<file path="src/rtl/uart_tx_arbiter.sv">
// Round-robin arbiter that feeds one shared uart_tx serializer from NUM_REQ byte requesters.
// Define UART_ARB_STRICT_PRIO_EN to replace round-robin with fixed lowest-index priority.
module uart_tx_arbiter #(
  parameter int NUM_REQ      = 4,
  parameter int BUSY_TIMEOUT = 4
) (
  input  logic                 clk,
  input  logic                 rst,
  input  logic [NUM_REQ-1:0]   req_valid,
  output logic [NUM_REQ-1:0]   req_ready,
  input  logic [8*NUM_REQ-1:0] req_data,
  input  logic [NUM_REQ-1:0]   req_parity_en,
  input  logic [NUM_REQ-1:0]   req_even_parity,
  output logic                 tx_start,
  output logic [7:0]           data_in,
  output logic                 parity_en,
  output logic                 even_parity,
  input  logic                 tx_busy,
  output logic [NUM_REQ-1:0]   grant,
  output logic                 frame_done,
  output logic                 start_err
);

  localparam int IDXW = (NUM_REQ > 1) ? $clog2(NUM_REQ) : 1;
  localparam int CW   = $clog2(BUSY_TIMEOUT + 1);

  typedef enum logic [1:0] {IDLE, ISSUE, WAIT_BUSY, WAIT_DONE} state_t;

  state_t             state_reg;
  logic               tx_start_reg;
  logic [7:0]         data_reg;
  logic               parity_en_reg;
  logic               even_parity_reg;
  logic [NUM_REQ-1:0] grant_reg;
  logic               frame_done_reg;
  logic               start_err_reg;
  logic [CW-1:0]      cnt_reg;
  logic [CW-1:0]      cnt_next;
`ifndef UART_ARB_STRICT_PRIO_EN
  logic [IDXW-1:0]    last_reg;
`endif

  logic [7:0]         req_byte [NUM_REQ];
  logic               win_valid;
  logic [IDXW-1:0]    win_idx;
  logic [NUM_REQ-1:0] win_onehot;
  logic               accept;

  generate
    for (genvar gi = 0; gi < NUM_REQ; gi++) begin : g_byte
      assign req_byte[gi] = req_data[8*gi +: 8];
    end
  endgenerate

`ifdef UART_ARB_STRICT_PRIO_EN
  // Scan downward so the lowest valid index is the last one written.
  always_comb begin
    win_valid = 1'b0;
    win_idx   = '0;
    for (int k = NUM_REQ - 1; k >= 0; k--) begin
      if (req_valid[IDXW'(k)]) begin
        win_valid = 1'b1;
        win_idx   = IDXW'(k);
      end
    end
  end
`else
  // last_reg <= NUM_REQ-1, so a single conditional subtract performs the wrap.
  always_comb begin
    int cand;
    win_valid = 1'b0;
    win_idx   = '0;
    cand      = 0;
    for (int k = 0; k < NUM_REQ; k++) begin
      cand = int'(last_reg) + 1 + k;
      if (cand >= NUM_REQ) cand = cand - NUM_REQ;
      if (!win_valid && req_valid[IDXW'(cand)]) begin
        win_valid = 1'b1;
        win_idx   = IDXW'(cand);
      end
    end
  end
`endif

  always_comb begin
    win_onehot          = '0;
    win_onehot[win_idx] = 1'b1;
  end

  assign accept    = (state_reg == IDLE) && !rst && !tx_busy && win_valid;
  assign req_ready = accept ? win_onehot : '0;
  assign cnt_next  = cnt_reg + CW'(1);

  always_ff @(posedge clk) begin
    if (rst) begin
      state_reg       <= IDLE;
      tx_start_reg    <= 1'b0;
      data_reg        <= '0;
      parity_en_reg   <= 1'b0;
      even_parity_reg <= 1'b0;
      grant_reg       <= '0;
      frame_done_reg  <= 1'b0;
      start_err_reg   <= 1'b0;
      cnt_reg         <= '0;
`ifndef UART_ARB_STRICT_PRIO_EN
      last_reg        <= IDXW'(NUM_REQ - 1);
`endif
    end else begin
      tx_start_reg   <= 1'b0;
      frame_done_reg <= 1'b0;
      start_err_reg  <= 1'b0;
      case (state_reg)
        IDLE: begin
          if (accept) begin
            data_reg        <= req_byte[win_idx];
            parity_en_reg   <= req_parity_en[win_idx];
            even_parity_reg <= req_even_parity[win_idx];
            grant_reg       <= win_onehot;
`ifndef UART_ARB_STRICT_PRIO_EN
            last_reg        <= win_idx;
`endif
            tx_start_reg    <= 1'b1;
            state_reg       <= ISSUE;
          end
        end
        ISSUE: begin
          cnt_reg   <= '0;
          state_reg <= WAIT_BUSY;
        end
        WAIT_BUSY: begin
          if (tx_busy) begin
            state_reg <= WAIT_DONE;
          end else begin
            cnt_reg <= cnt_next;
            if (cnt_next == CW'(BUSY_TIMEOUT)) begin
              start_err_reg <= 1'b1;
              grant_reg     <= '0;
              state_reg     <= IDLE;
            end
          end
        end
        WAIT_DONE: begin
          if (!tx_busy) begin
            frame_done_reg <= 1'b1;
            grant_reg      <= '0;
            state_reg      <= IDLE;
          end
        end
        default: state_reg <= IDLE;
      endcase
    end
  end

  assign tx_start    = tx_start_reg;
  assign data_in     = data_reg;
  assign parity_en   = parity_en_reg;
  assign even_parity = even_parity_reg;
  assign grant       = grant_reg;
  assign frame_done  = frame_done_reg;
  assign start_err   = start_err_reg;

endmodule

</file>
<file path="config.mk">
export PLATFORM = ihp-sg13g2
export DESIGN_NAME = uart_tx_arbiter
export DESIGN_NICKNAME = d
export VERILOG_FILES = /design/src/rtl/uart_tx_arbiter.sv
export SDC_FILE = /design/constraint.sdc
export NUM_CORES = 1
export LEC_CHECK = 0
export ABC_AREA = 1
export BUFFER_PORTS_ARGS = -buffer_cell sg13g2_buf_4
export CAP_MARGIN = 15
export CORE_MARGIN = 25
export CORE_UTILIZATION = 25
export DETAILED_ROUTE_END_ITERATION = 10
export GPL_TIMING_DRIVEN = 0
export PLACE_DENSITY = 0.54
export REMOVE_ABC_BUFFERS = 1
export SLEW_MARGIN = 20
export SYNTH_ARGS = -nofsm -noshare
export SYNTH_HDL_FRONTEND = slang
export SYNTH_SLANG_ARGS = --single-unit
</file>
<file path="constraint.sdc">
create_clock -name clk -period 3.1 [get_ports clk]
set_clock_uncertainty 0.2 [all_clocks]
set_input_delay 0.31 -clock clk [delete_from_list [all_inputs] [get_ports clk]]
set_output_delay 0.31 -clock clk [all_outputs]
set_load 0.005 [all_outputs]
</file>
==> reports/metrics.json, run 1 <==
{
  "post_route_non_filler_standard_cell_count": 336,
  "layout.area.seq_sq_um": 1180,
  "finalCriticalPeriod_ns": 2.57,
  "width_of_the_die_um": 160,
  "cp_slowest_stage_delay_ns": 0.26,
  "cap_violations": 0,
  "unrepaired_setup_endpoints_after_global_routing": "no",
  "area_growth_pct": 38.5,
  "core_area_sq_um": 11600,
  "mostFrequentLayoutCells": "72 x buf_4, 38 x nand2_1, 35 x nand3_1",
  "worst_path_most_repeated_cell": "buf_1",
  "layout.cell_area.non_filler_sq_um": 4200,
  "critPathMaxFanout": 8,
  "hold_path_class": "reg2reg",
  "multi_input_comb_area_sq_um": 1580,
  "min_period_over_period": 0.830,
  "first_global_vias": 1827,
  "ctsResizeCount": 0,
  "design_power_total_w": 0.00101,
  "route.final.wire_length_um": 7970,
  "totalNegativeSetupSlack_ns": 0,
  "setup_ws_ns": 0.526,
  "synth_cell_type_count": 26,
  "post-synth-top-area-fraction": 0.388,
  "detail-route-antenna-nets": 0,
  "antenna_found_initial": 0,
  "design.final.nets": 385,
  "max_clock_freq_ghz": 0.389,
  "tapCellCount": 0,
  "actual_slew_at_the_worst_max_slew_pin_ns": 0.352,
  "ys_seq_elements": 24,
  "crit_slowest_cell": "dfrbpq_1",
  "antennaDiodeCount": 0,
  "vias_per_cell": 5.01,
  "synthCells": 236,
  "required_ns": 2.59,
  "nFillCells": 787,
  "layout.cells.most_common": "buf_4",
  "start_kind": "flop",
  "worst_relative_slew_slack": 0.860,
  "grt_pass1_wl_um": 12300,
  "synth.largest_area_cell": "dfrbpq_1",
  "peak_supply_drop_v": 0.00533,
  "route.detailed.wl_per_inst_um": 23.7,
  "dp_hpwl_um": 6790,
  "run_status": "complete, no violations",
  "ratio_of_cells_with_drive_above_1_in_the_final_layout": 0.271,
  "post-route-drc-count": 0,
  "timing.critical_path.to_type": "output port",
  "vias": 1684,
  "port_buffers": 67,
  "cts_sinks": 24,
  "globalplace.congestion": 0.568,
  "cts_tree": "built",
  "cts_root_buf": "buf_4",
  "die_area_sq_um": 25600,
  "tritoncts.num_buffers": 5,
  "netlist_area_sq_um": 3030,
  "ctsLongestPathBuffers": 2,
  "p_per_area_nw_per_um2": 241,
  "grt_overflow": 0,
  "worstPathCellList": "buf_1 > nand2_1 > nand2_2 > nor2_2 > inv_1 > o21ai_1 > nor2b_1 > buf_1 > inv_2 > buf_1 > buf_1 > nor3_2 > buf_4",
  "dp_cells": 331,
  "die_height_um": 160,
  "postCtsSetupRepairBufs": 0,
  "clkTransAtPathRegs_ns": 0.04,
  "ios": 68,
  "grtUsageTotal": 0.0430,
  "cts_hold_repair_buffers": 0,
  "h-tree-depth": 2,
  "ys_top_cells_by_area": "dfrbpq_1 39%, nand3_1 10%, nand2_1 9.1%",
  "drtPass1Iterations": 4,
  "clock_insertion_delay_at_the_later_pin_of_the_skew_report_ns": 0.19,
  "worst-endpoint-arrival_ns": 2.06,
  "synth.yosys.seq_area_share": 0.388,
  "starting_density": 0.262,
  "crit_type": "reg2out",
  "num_rows": 28,
  "place_worst_setup_slack_ns": 0.684,
  "setup_viol": 0,
  "largest_reg_flops": 8,
  "yosys_warnings": 1,
  "synth.avg_cell_area_sq_um": 12.8,
  "dpl_cell_area_sq_um": 4130,
  "finalHoldViolations": 0,
  "pin_count_of_the_biggest_net_entering_global_routing": 9,
  "power_leakage_nw": 480,
  "detail_route.iter0.violations": 80,
  "drv_fanout": 0,
  "finalMaxSlewViolations": 0
}
[Yosys cell counts]
cell type and instances:
o21ai_1 11, and3_1 1, nor2b_2 1, inv_1 19, xnor2_1 1, a21oi_1 21, buf_8 1, nor2_2 6
inv_2 1, nor3_1 2, nand2b_1 2, inv_8 1, dfrbpq_1 24, nand2_2 9, buf_2 2, nor3_2 1
nand4_1 1, nor2b_1 22, xor2_1 1, nand3_1 35, nand2_1 38, tiehi 1, buf_16 1, buf_1 1
nor2_1 30, buf_4 3
[power breakdown]
part	internal, W	switching, W	total [W]
clock	0.0000595	0.0000645	0.000124
combinational	0.000167	0.000227	0.000394
sequential	0.000472	0.0000202	0.000492
[critical path, delay by kind of cell, from the launching register on]
kind | cells | cell delay [ns]
buffers and inverters | 7 | 1.04
flip-flops | 1 | 0.26
AO/OA/AOI/OAI | 1 | 0.07
AND/OR/NAND/NOR | 5 | 0.51
[through the flow]
| stage | util | hold slack, ns |
|---|---|---|
| 2_1_floorplan | - | 0.0666 |
| 3_3_place_gp | 0.348 | 0.0824 |
| 3_5_place_dp | 0.356 | 0.0836 |
| 4_1_cts | 0.363 | 0.0980 |
| 5_1_grt | 0.363 | 0.116 |
| 6_report | 0.363 | 0.0949 |
[routing by layer]
metal   GRT usage  vias to the layer above  wire, um
Metal1          -                      958         -
Metal2     0.0949                      717      3880
Metal3     0.0786                        9      4060
Metal4          0                        0        18
Metal5          0                        -         0
[final timing paths]
check / endpoint / cells past startpoint / slack (ns) / start
hold reg to reg: cnt_reg[1] / 2 / 0.09 / cnt_reg[1]
hold / removal: cnt_reg[1] / 2 / 0.09 / cnt_reg[1]
setup / recovery: req_ready[3] / 13 / 0.53 / last_reg[0]
setup reg to reg: grant[3] / 14 / 0.92 / last_reg[0]
[cell type report]
| class | count | area share |
|---|---|---|
| Timing Repair Buffer | 80 | 0.254 |
| Sequential cell | 24 | 0.280 |
| Multi-Input combinational cell | 182 | 0.377 |
| Tie cell | 24 | 0.0415 |
| Clock buffer | 5 | 0.0173 |
| Inverter | 21 | 0.0307 |
[cell families after synthesis]
group	after synthesis	share of synthesized area
other	1	0.00239
and+or+nand+nor	148	0.417
AOI/OAI and AO/OA	32	0.0958
DFF	24	0.388
buffers and inverters	29	0.0880
xor gates and xnor gates	2	0.00958
No activity file was read; power rests on OpenSTA's default activity.
==> run 2, diff against run 1 <==
Settings changed: ABC_AREA 1 to 0, PLACE_DENSITY 0.54 to 0.55.
Clock period 3.1 ns to 2.5 ns, I/O delays scaled along.
==> run 2 against run 1 <==
Final area shrank 9.6%. Worst setup slack lost 0.19 ns. Critical endpoint is now req_ready[1]. Count of clock-buffer cells in the layout is the same. Via count shrank 26%. Power shrank 7.9%. Register-to-register slack lost 0.40 ns. Largest power group unchanged.
==> reports/metrics.json, run 2 <==
{
  "most_frequent_cell_after_synthesis": {"value": "dfrbpq_1", "change": "was nand2_1"},
  "cts_sinks": {"value": 24, "change": "unchanged"},
  "run_status": {"value": "complete, no violations", "change": "unchanged"},
  "tapCellCount": {"value": 0, "change": "unchanged"},
  "setup_ws": {"value": 0.333, "unit": "ns", "change": "was 0.526 ns"},
  "power_leakage": {"value": 407, "unit": "nW", "change": "was 480 nW"},
  "place_worst_setup_slack": {"value": 0.291, "unit": "ns", "change": "was 0.684 ns"},
  "dp_hpwl": {"value": 5690, "unit": "um", "change": "was 6790 um"},
  "ys_seq_elements": {"value": 24, "change": "unchanged"},
  "die_area": {"value": 23100, "unit": "sq um", "change": "was 25600 sq um"},
  "netlist_area": {"value": 2590, "unit": "sq um", "change": "was 3030 sq um"},
  "mostFrequentLayoutCells": {"value": "72 x buf_4, 24 x dfrbpq_1, 24 x tiehi", "change": "was 72 x buf_4, 38 x nand2_1, 35 x nand3_1"},
  "grt_pass1_wl": {"value": 10200, "unit": "um", "change": "was 12300 um"},
  "ctsLongestPathBuffers": {"value": 2, "change": "unchanged"},
  "crit_type": {"value": "in2out", "change": "was reg2out"},
  "synthCells": {"value": 134, "change": "was 236"},
  "worst_relative_slew_slack": {"value": 0.803, "change": "was 0.860"},
  "area_growth": {"value": 46.3, "unit": "%", "change": "was 38.5%"},
  "core_area": {"value": 9950, "unit": "sq um", "change": "was 11600 sq um"},
  "peak_supply_drop": {"value": 0.00155, "unit": "V", "change": "was 0.00533 V"},
  "globalplace.congestion": {"value": 0.530, "change": "was 0.568"},
  "hold-path-cell-count": {"value": 2, "change": "unchanged"},
  "ios": {"value": 68, "change": "unchanged"},
  "width_of_the_die": {"value": 152, "unit": "um", "change": "was 160 um"},
  "cts_root_buf": {"value": "buf_4", "change": "unchanged"},
  "drtPass1Iterations": {"value": 4, "change": "unchanged"},
  "post-route-drc-count": {"value": 0, "change": "unchanged"},
  "ratio_of_cells_with_drive_above_1_in_the_final_layout": {"value": 0.325, "change": "was 0.271"},
  "port_buffers": {"value": 67, "change": "unchanged"},
  "h-tree-depth": {"value": 2, "change": "unchanged"},
  "totalNegativeSetupSlack": {"value": 0, "unit": "ns", "change": "unchanged"},
  "synth.yosys.seq_area_share": {"value": 0.453, "change": "was 0.388"},
  "p_per_area": {"value": 245, "unit": "nW/um^2", "change": "was 241 nW/um^2"},
  "synth.top_cells.by_count": {"value": "24 x dfrbpq_1, 12 x nor2b_1, 11 x mux2_1, 10 x mux4_1, 9 x nand2_1", "change": "was 38 x nand2_1, 35 x nand3_1, 30 x nor2_1, 24 x dfrbpq_1, 22 x nor2b_1"},
  "route.detailed.wl_per_inst": {"value": 29.4, "unit": "um", "change": "was 23.7 um"},
  "max_clock_freq_ghz": 0.461,
  "cts_hold_repair_buffers": {"value": 0, "change": "unchanged"},
  "setup_viol": {"value": 0, "change": "unchanged"},
  "routed.top_layer": {"value": "Metal4", "change": "unchanged"},
  "finalMaxSlewViolations": {"value": 0, "change": "unchanged"},
  "ys_top_cells_by_area": {"value": "dfrbpq_1 45%, mux4_1 15%, mux2_1 7.7%", "change": "was dfrbpq_1 39%, nand3_1 10%, nand2_1 9.1%"},
  "antennaDiodeCount": {"value": 0, "change": "unchanged"},
  "detail_route.iter0.violations": {"value": 61, "change": "was 80"},
  "actual_slew_at_the_worst_max_slew_pin": {"value": 0.493, "unit": "ns", "change": "was 0.352 ns"},
  "drv_fanout": {"value": 0, "change": "unchanged"},
  "largest_reg_flops": {"value": 8, "change": "unchanged"},
  "cap_violations": {"value": 0, "change": "unchanged"},
  "antenna_found_initial": {"value": 0, "change": "unchanged"},
  "unrepaired_setup_endpoints_after_global_routing": {"value": "no", "change": "unchanged"},
  "layout.cells.most_common": {"value": "buf_4", "change": "unchanged"},
  "synth_cell_type_count": {"value": 28, "change": "was 26"},
  "critPathMaxFanout": {"value": 8, "change": "unchanged"},
  "worst-endpoint-arrival": {"value": 1.72, "unit": "ns", "change": "was 2.06 ns"},
  "min_period_over_period": 0.867,
  "pin_count_of_the_biggest_net_entering_global_routing": {"value": 9, "change": "unchanged"},
  "design.final.nets": {"value": 280, "change": "was 385"},
  "num_rows": {"value": 26, "change": "was 28"},
  "first_global_vias": {"value": 1402, "change": "was 1827"},
  "cts_tree": {"value": "built", "change": "unchanged"},
  "vias_per_cell": {"value": 5.39, "change": "was 5.01"},
  "detail-route-antenna-nets": {"value": 0, "change": "unchanged"},
  "start_kind": {"value": "input port", "change": "was flop"},
  "sum_of_metal3_wire_segment_lengths_after_detailed_routing": {"value": 3280, "unit": "um", "change": "was 4060 um"},
  "yosys_warnings": {"value": 1, "change": "unchanged"},
  "grt_overflow": {"value": 0, "change": "unchanged"},
  "clkTransAtPathRegs": {"value": 0.04, "unit": "ns", "change": "about the same"},
  "finalHoldViolations": {"value": 0, "change": "unchanged"},
  "timing.critical_path.to_type": {"value": "output port", "change": "unchanged"},
  "post-synth-top-area-fraction": {"value": 0.453, "change": "was 0.388"},
  "starting_density": {"value": 0.261, "change": "was 0.262"},
  "synth.avg_cell_area": {"value": 19.4, "unit": "sq um", "change": "was 12.8 sq um"},
  "grtUsageTotal": {"value": 0.0404, "change": "was 0.0430"},
  "die_height": {"value": 152, "unit": "um", "change": "was 160 um"},
  "r2r_cells": {"value": 6, "change": "was 14"},
  "route.metal4.wl": {"value": 29, "unit": "um", "change": "was 18 um"},
  "finalCriticalPeriod_ns": 2.17,
  "required": {"value": 2.05, "unit": "ns", "change": "was 2.59 ns"},
  "ctsResizeCount": {"value": 0, "change": "unchanged"},
  "synthFlopType": {"value": "dfrbpq_1", "change": "unchanged"},
  "clock_insertion_delay_at_the_later_pin_of_the_skew_report": {"value": 0.19, "unit": "ns", "change": "about the same"},
  "vias": {"value": 1244, "change": "was 1684"},
  "hold_path_class": {"value": "in2reg", "change": "was reg2reg"},
  "route.final.wire_length": {"value": 6800, "unit": "um", "change": "was 7970 um"},
  "postCtsSetupRepairBufs": {"value": 0, "change": "unchanged"},
  "synth.largest_area_cell": {"value": "dfrbpq_1", "change": "unchanged"},
  "tritoncts.num_buffers": {"value": 5, "change": "unchanged"},
  "metal2Wirelength": {"value": 3490, "unit": "um", "change": "was 3880 um"}
}
[run 2: report_power, final]
group          switching (W)  internal [W]
sequential         0.0000122      0.000553
clock              0.0000851     0.0000739
combinational      0.0000743      0.000132
total               0.000171      0.000759
[run 2: per-layer routing]
metal | up-vias | track usage
Metal5 | - | 0
Metal2 | 555 | 0.0944
Metal3 | 2 | 0.0698
Metal4 | 0 | 0
Metal1 | 687 | -
[run 2: critical path: stages]
cell and delay (ns):
buf_4 0.06, buf_1 0.10, buf_1 0.13, buf_1 0.16, nor2_1 0.09, nand2_1 0.14
buf_1 0.22, buf_1 0.22, nor3_1 0.18, buf_4 0.15
[run 2: final timing paths]
kind / slack (ns) / startpoint / end
setup reg to reg: 0.52 / last_reg[1] / data_in[6]
hold reg to reg: 0.12 / grant[2] / grant[2]
setup / recovery: 0.33 / rst / req_ready[1]
hold / removal: 0.02 / tx_busy / frame_done
[run 2: area by class of cell]
type	count	area (sq um)
tie cells	24	174
flip-flops and latches	24	1180
inverters	7	38.1
repair buffers	75	1030
fillers	649	6160
multi-input cells	96	1300
clock buffers	5	72.6
[run 2: cells by family (layout without fill, tap and decap cells)]
| logic type | after synthesis | count (layout) | share of synthesized area |
|---|---|---|---|
| AOI/OAI and AO/OA | 24 | 24 | 0.0979 |
| buffers and inverters | 13 | 87 | 0.0413 |
| DFF | 24 | 24 | 0.453 |
| muxes | 22 | 22 | 0.231 |
| and+or+nand+nor | 50 | 50 | 0.173 |
| other | 1 | 24 | 0.00280 |
[run 2: stage by stage]
stage	cell area [sq um]	instances	utilization	total power [W]	hold slack [ns]
floorplan	2690	151	-	0.000679	0.0992
global placement	3670	218	0.368	0.000778	0.103
detailed placement	3720	226	0.374	0.000782	0.105
CTS	3800	231	0.381	0.000944	0.0170
global route	3800	231	0.381	0.000976	0.0168
finish	3800	231	0.381	0.000931	0.0234
==> run 3, diff against run 2 <==
==> constraint.sdc (replaced) <==
create_clock -name clk -period 2.5 [get_ports clk]
set_clock_uncertainty 0.2 [all_clocks]
set_input_delay 0.5 -clock clk [delete_from_list [all_inputs] [get_ports clk]]
set_output_delay 0.5 -clock clk [all_outputs]
set_load 0.005 [all_outputs]
==> run 3 against run 2 <==
Register-to-register slack improved by 0.30 ns. Die area did not move. Power rose by 0.26%. Cell count grew 0.43%. Global-route usage unchanged. Core utilization is 0.22 points higher. Non-clock buffer count is 1 higher. Critical endpoint is now req_ready[3]. Highest routed layer unchanged.
==> reports/metrics.json, run 3 (synthesis results as in run 2) <==
{
  "first_global_vias": {"value": 1405, "change": "was 1402"},
  "tritoncts.num_buffers": {"value": 5, "change": "unchanged"},
  "clkTransAtPathRegs": {"value": 0.05, "unit": "ns", "change": "was 0.04 ns"},
  "cts_root_buf": {"value": "buf_4", "change": "unchanged"},
  "unrepaired_setup_endpoints_after_global_routing": {"value": "yes", "change": "was no"},
  "worstPathCellList": {"value": "buf_4 > buf_1 > buf_1 > buf_2 > nor2_1 > nand2_2 > buf_4 > buf_2 > nor3_1 > buf_4", "change": "was buf_4 > buf_1 > buf_1 > buf_1 > nor2_1 > nand2_1 > buf_1 > buf_1 > nor3_1 > buf_4"},
  "ratio_of_cells_with_drive_above_1_in_the_final_layout": {"value": 0.341, "change": "was 0.325"},
  "antennaDiodeCount": {"value": 0, "change": "unchanged"},
  "width_of_the_die": {"value": 152, "unit": "um", "change": "unchanged"},
  "p_per_area": {"value": 244, "unit": "nW/um^2", "change": "was 245 nW/um^2"},
  "finalMaxSlewViolations": {"value": 0, "change": "unchanged"},
  "detail_route.iter0.violations": {"value": 54, "change": "was 61"},
  "comb_power_share": {"value": 0.223, "change": "was 0.222"},
  "required": {"value": 1.80, "unit": "ns", "change": "was 2.05 ns"},
  "actual_slew_at_the_worst_max_slew_pin": {"value": 0.396, "unit": "ns", "change": "was 0.493 ns"},
  "dp_hpwl": {"value": 5690, "unit": "um", "change": "unchanged"},
  "dp_cells": {"value": 226, "change": "unchanged"},
  "ios": {"value": 68, "change": "unchanged"},
  "num_rows": {"value": 26, "change": "unchanged"},
  "pin_count_of_the_biggest_net_entering_global_routing": {"value": 9, "change": "unchanged"},
  "crit_slowest_cell": {"value": "nor3_1", "change": "was buf_1"},
  "critPathMaxFanout": {"value": 8, "change": "unchanged"},
  "min_period_over_period": {"value": 0.965, "change": "was 0.867"},
  "routed.top_layer": {"value": "Metal4", "change": "unchanged"},
  "layout.cell_area.non_filler": {"value": 3820, "unit": "sq um", "change": "was 3800 sq um"},
  "mostFrequentLayoutCells": {"value": "73 x buf_4, 24 x dfrbpq_1, 24 x tiehi", "change": "was 72 x buf_4, 24 x dfrbpq_1, 24 x tiehi"},
  "cts_sinks": {"value": 24, "change": "unchanged"},
  "route.metal4.wl": {"value": 36, "unit": "um", "change": "was 29 um"},
  "detail-route-antenna-nets": {"value": 0, "change": "unchanged"},
  "ctsLongestPathBuffers": {"value": 2, "change": "unchanged"},
  "nFillCells": {"value": 649, "change": "unchanged"},
  "post-route-drc-count": {"value": 0, "change": "unchanged"},
  "route.final.wire_length": {"value": 6780, "unit": "um", "change": "was 6800 um"},
  "run_status": {"value": "complete, no violations", "change": "unchanged"},
  "vias_per_cell": {"value": 5.40, "change": "was 5.39"},
  "tapCellCount": {"value": 0, "change": "unchanged"},
  "worst_path_most_repeated_cell": {"value": "buf_4", "change": "was buf_1"},
  "metal2Wirelength": {"value": 3480, "unit": "um", "change": "was 3490 um"},
  "vias": {"value": 1252, "change": "was 1244"},
  "die_height": {"value": 152, "unit": "um", "change": "unchanged"},
  "largest_reg_flops": {"value": 8, "change": "unchanged"},
  "cp_slowest_stage_delay": {"value": 0.16, "unit": "ns", "change": "was 0.22 ns"},
  "crit_type": {"value": "in2out", "change": "unchanged"},
  "globalplace.congestion": {"value": 0.530, "change": "unchanged"},
  "setup_viol": {"value": 0, "change": "unchanged"},
  "seq_power_share": {"value": 0.605, "change": "was 0.607"},
  "die_area": {"value": 23100, "unit": "sq um", "change": "unchanged"},
  "swShare": {"value": 0.185, "change": "was 0.184"},
  "totalNegativeSetupSlack": {"value": 0, "unit": "ns", "change": "unchanged"},
  "hold_path_class": {"value": "reg2reg", "change": "was in2reg"},
  "area_growth": {"value": 47.1, "unit": "%", "change": "was 46.3%"},
  "worst-endpoint-arrival": {"value": 1.71, "unit": "ns", "change": "was 1.72 ns"},
  "post_route_non_filler_standard_cell_count": {"value": 232, "change": "was 231"},
  "start_kind": {"value": "input port", "change": "unchanged"},
  "dpl_cell_area": {"value": 3720, "unit": "sq um", "change": "unchanged"},
  "sum_of_metal3_wire_segment_lengths_after_detailed_routing": {"value": 3260, "unit": "um", "change": "was 3280 um"},
  "layout.cells.most_common": {"value": "buf_4", "change": "unchanged"},
  "place_worst_setup_slack": {"value": -0.209, "unit": "ns", "change": "was 0.291 ns"},
  "design.final.nets": {"value": 281, "change": "was 280"},
  "clockPowerShare": {"value": 0.171, "change": "about the same"},
  "h-tree-depth": {"value": 2, "change": "unchanged"},
  "p_int": {"value": 0.000760, "unit": "W", "change": "was 0.000759 W"},
  "hold-worst-slack": {"value": 0.120, "unit": "ns", "change": "was 0.0234 ns"},
  "finalCriticalPeriod": {"value": 2.41, "unit": "ns", "change": "was 2.17 ns"},
  "core_area": {"value": 9950, "unit": "sq um", "change": "unchanged"},
  "drtPass1Iterations": {"value": 4, "change": "unchanged"},
  "power_leakage": {"value": 405, "unit": "nW", "change": "was 407 nW"},
  "grt_pass1_wl": {"value": 10200, "unit": "um", "change": "about the same"},
  "worst_relative_slew_slack": {"value": 0.842, "change": "was 0.803"},
  "antenna_found_initial": {"value": 0, "change": "unchanged"},
  "cap_violations": {"value": 0, "change": "unchanged"},
  "cts_hold_repair_buffers": {"value": 0, "change": "unchanged"},
  "cts_tree": {"value": "built", "change": "unchanged"},
  "route.detailed.wl_per_inst": {"value": 29.2, "unit": "um", "change": "was 29.4 um"},
  "setup_ws": {"value": 0.0871, "unit": "ns", "change": "was 0.333 ns"},
  "peak_supply_drop": {"value": 0.00154, "unit": "V", "change": "was 0.00155 V"},
  "timing.critical_path.to_type": {"value": "output port", "change": "unchanged"},
  "clock_insertion_delay_at_the_later_pin_of_the_skew_report": {"value": 0.19, "unit": "ns", "change": "about the same"},
  "port_buffers": {"value": 67, "change": "unchanged"},
  "max_clock_freq": {"value": 0.414, "unit": "GHz", "change": "was 0.461 GHz"},
  "grtUsageTotal": {"value": 0.0404, "change": "unchanged"},
  "grt_overflow": {"value": 0, "change": "unchanged"},
  "power.net_switching": {"value": 0.000172, "unit": "W", "change": "was 0.000171 W"},
  "drv_fanout": {"value": 0, "change": "unchanged"},
  "starting_density": {"value": 0.261, "change": "unchanged"},
  "finalHoldViolations": {"value": 0, "change": "unchanged"}
}
[run 3: layer usage]
layer,GRT usage,vias to the layer above
Metal5,0,-
Metal4,0,0
Metal1,-,690
Metal2,0.0944,558
Metal3,0.0698,4
[run 3: cell type report]
cell class,count,area (sq um),share of cell area
Sequential cell,24,1180,0.308
Multi-Input combinational cell,96,1310,0.343
Clock buffer,5,72.6,0.0190
Timing Repair Buffer,76,1050,0.275
Inverter,7,38.1,0.00998
Tie cell,24,174,0.0456
[run 3: power by group through the flow]
| stage | registers [W] | clock network [W] | logic [W] |
|---|---|---|---|
| 4_1_cts | 0.000565 | 0.000168 | 0.000213 |
| 3_5_place_dp | 0.000572 | 0 | 0.000210 |
| 5_1_grt | 0.000567 | 0.000183 | 0.000228 |
| 6_report | 0.000565 | 0.000160 | 0.000209 |
| 3_3_place_gp | 0.000573 | 0 | 0.000205 |
| 2_1_floorplan | 0.000570 | 0 | 0.000109 |
[run 3: through the flow]
step | total power, W | utilization
4_1_cts | 0.000946 | 0.383
6_report | 0.000933 | 0.384
5_1_grt | 0.000978 | 0.384
3_5_place_dp | 0.000782 | 0.374
2_1_floorplan | 0.000679 | -
3_3_place_gp | 0.000778 | 0.368
[run 3: worst max-delay path, delay by kind of cell]
kind          cells  cell delay [ns]
buf+inv           7             0.85
simple gates      3             0.35
[run 3: worst paths after layout]
path	cells past startpoint	startpoint	end	slack [ns]
setup / recovery	10	rst	req_ready[3]	0.09
hold / removal	1	grant[2]	grant[2]	0.12
setup reg to reg	6	last_reg[1]	data_in[1]	0.82
hold reg to reg	1	grant[2]	grant[2]	0.12
[run 3: repair_timing]
item                                    4_1_cts  5_1_grt
endpoints found under the setup margin        3        2
pin swaps                                     1        0
cloned                                        0        0
gates resized for setup                       4        1
setup buffers                                 1        0
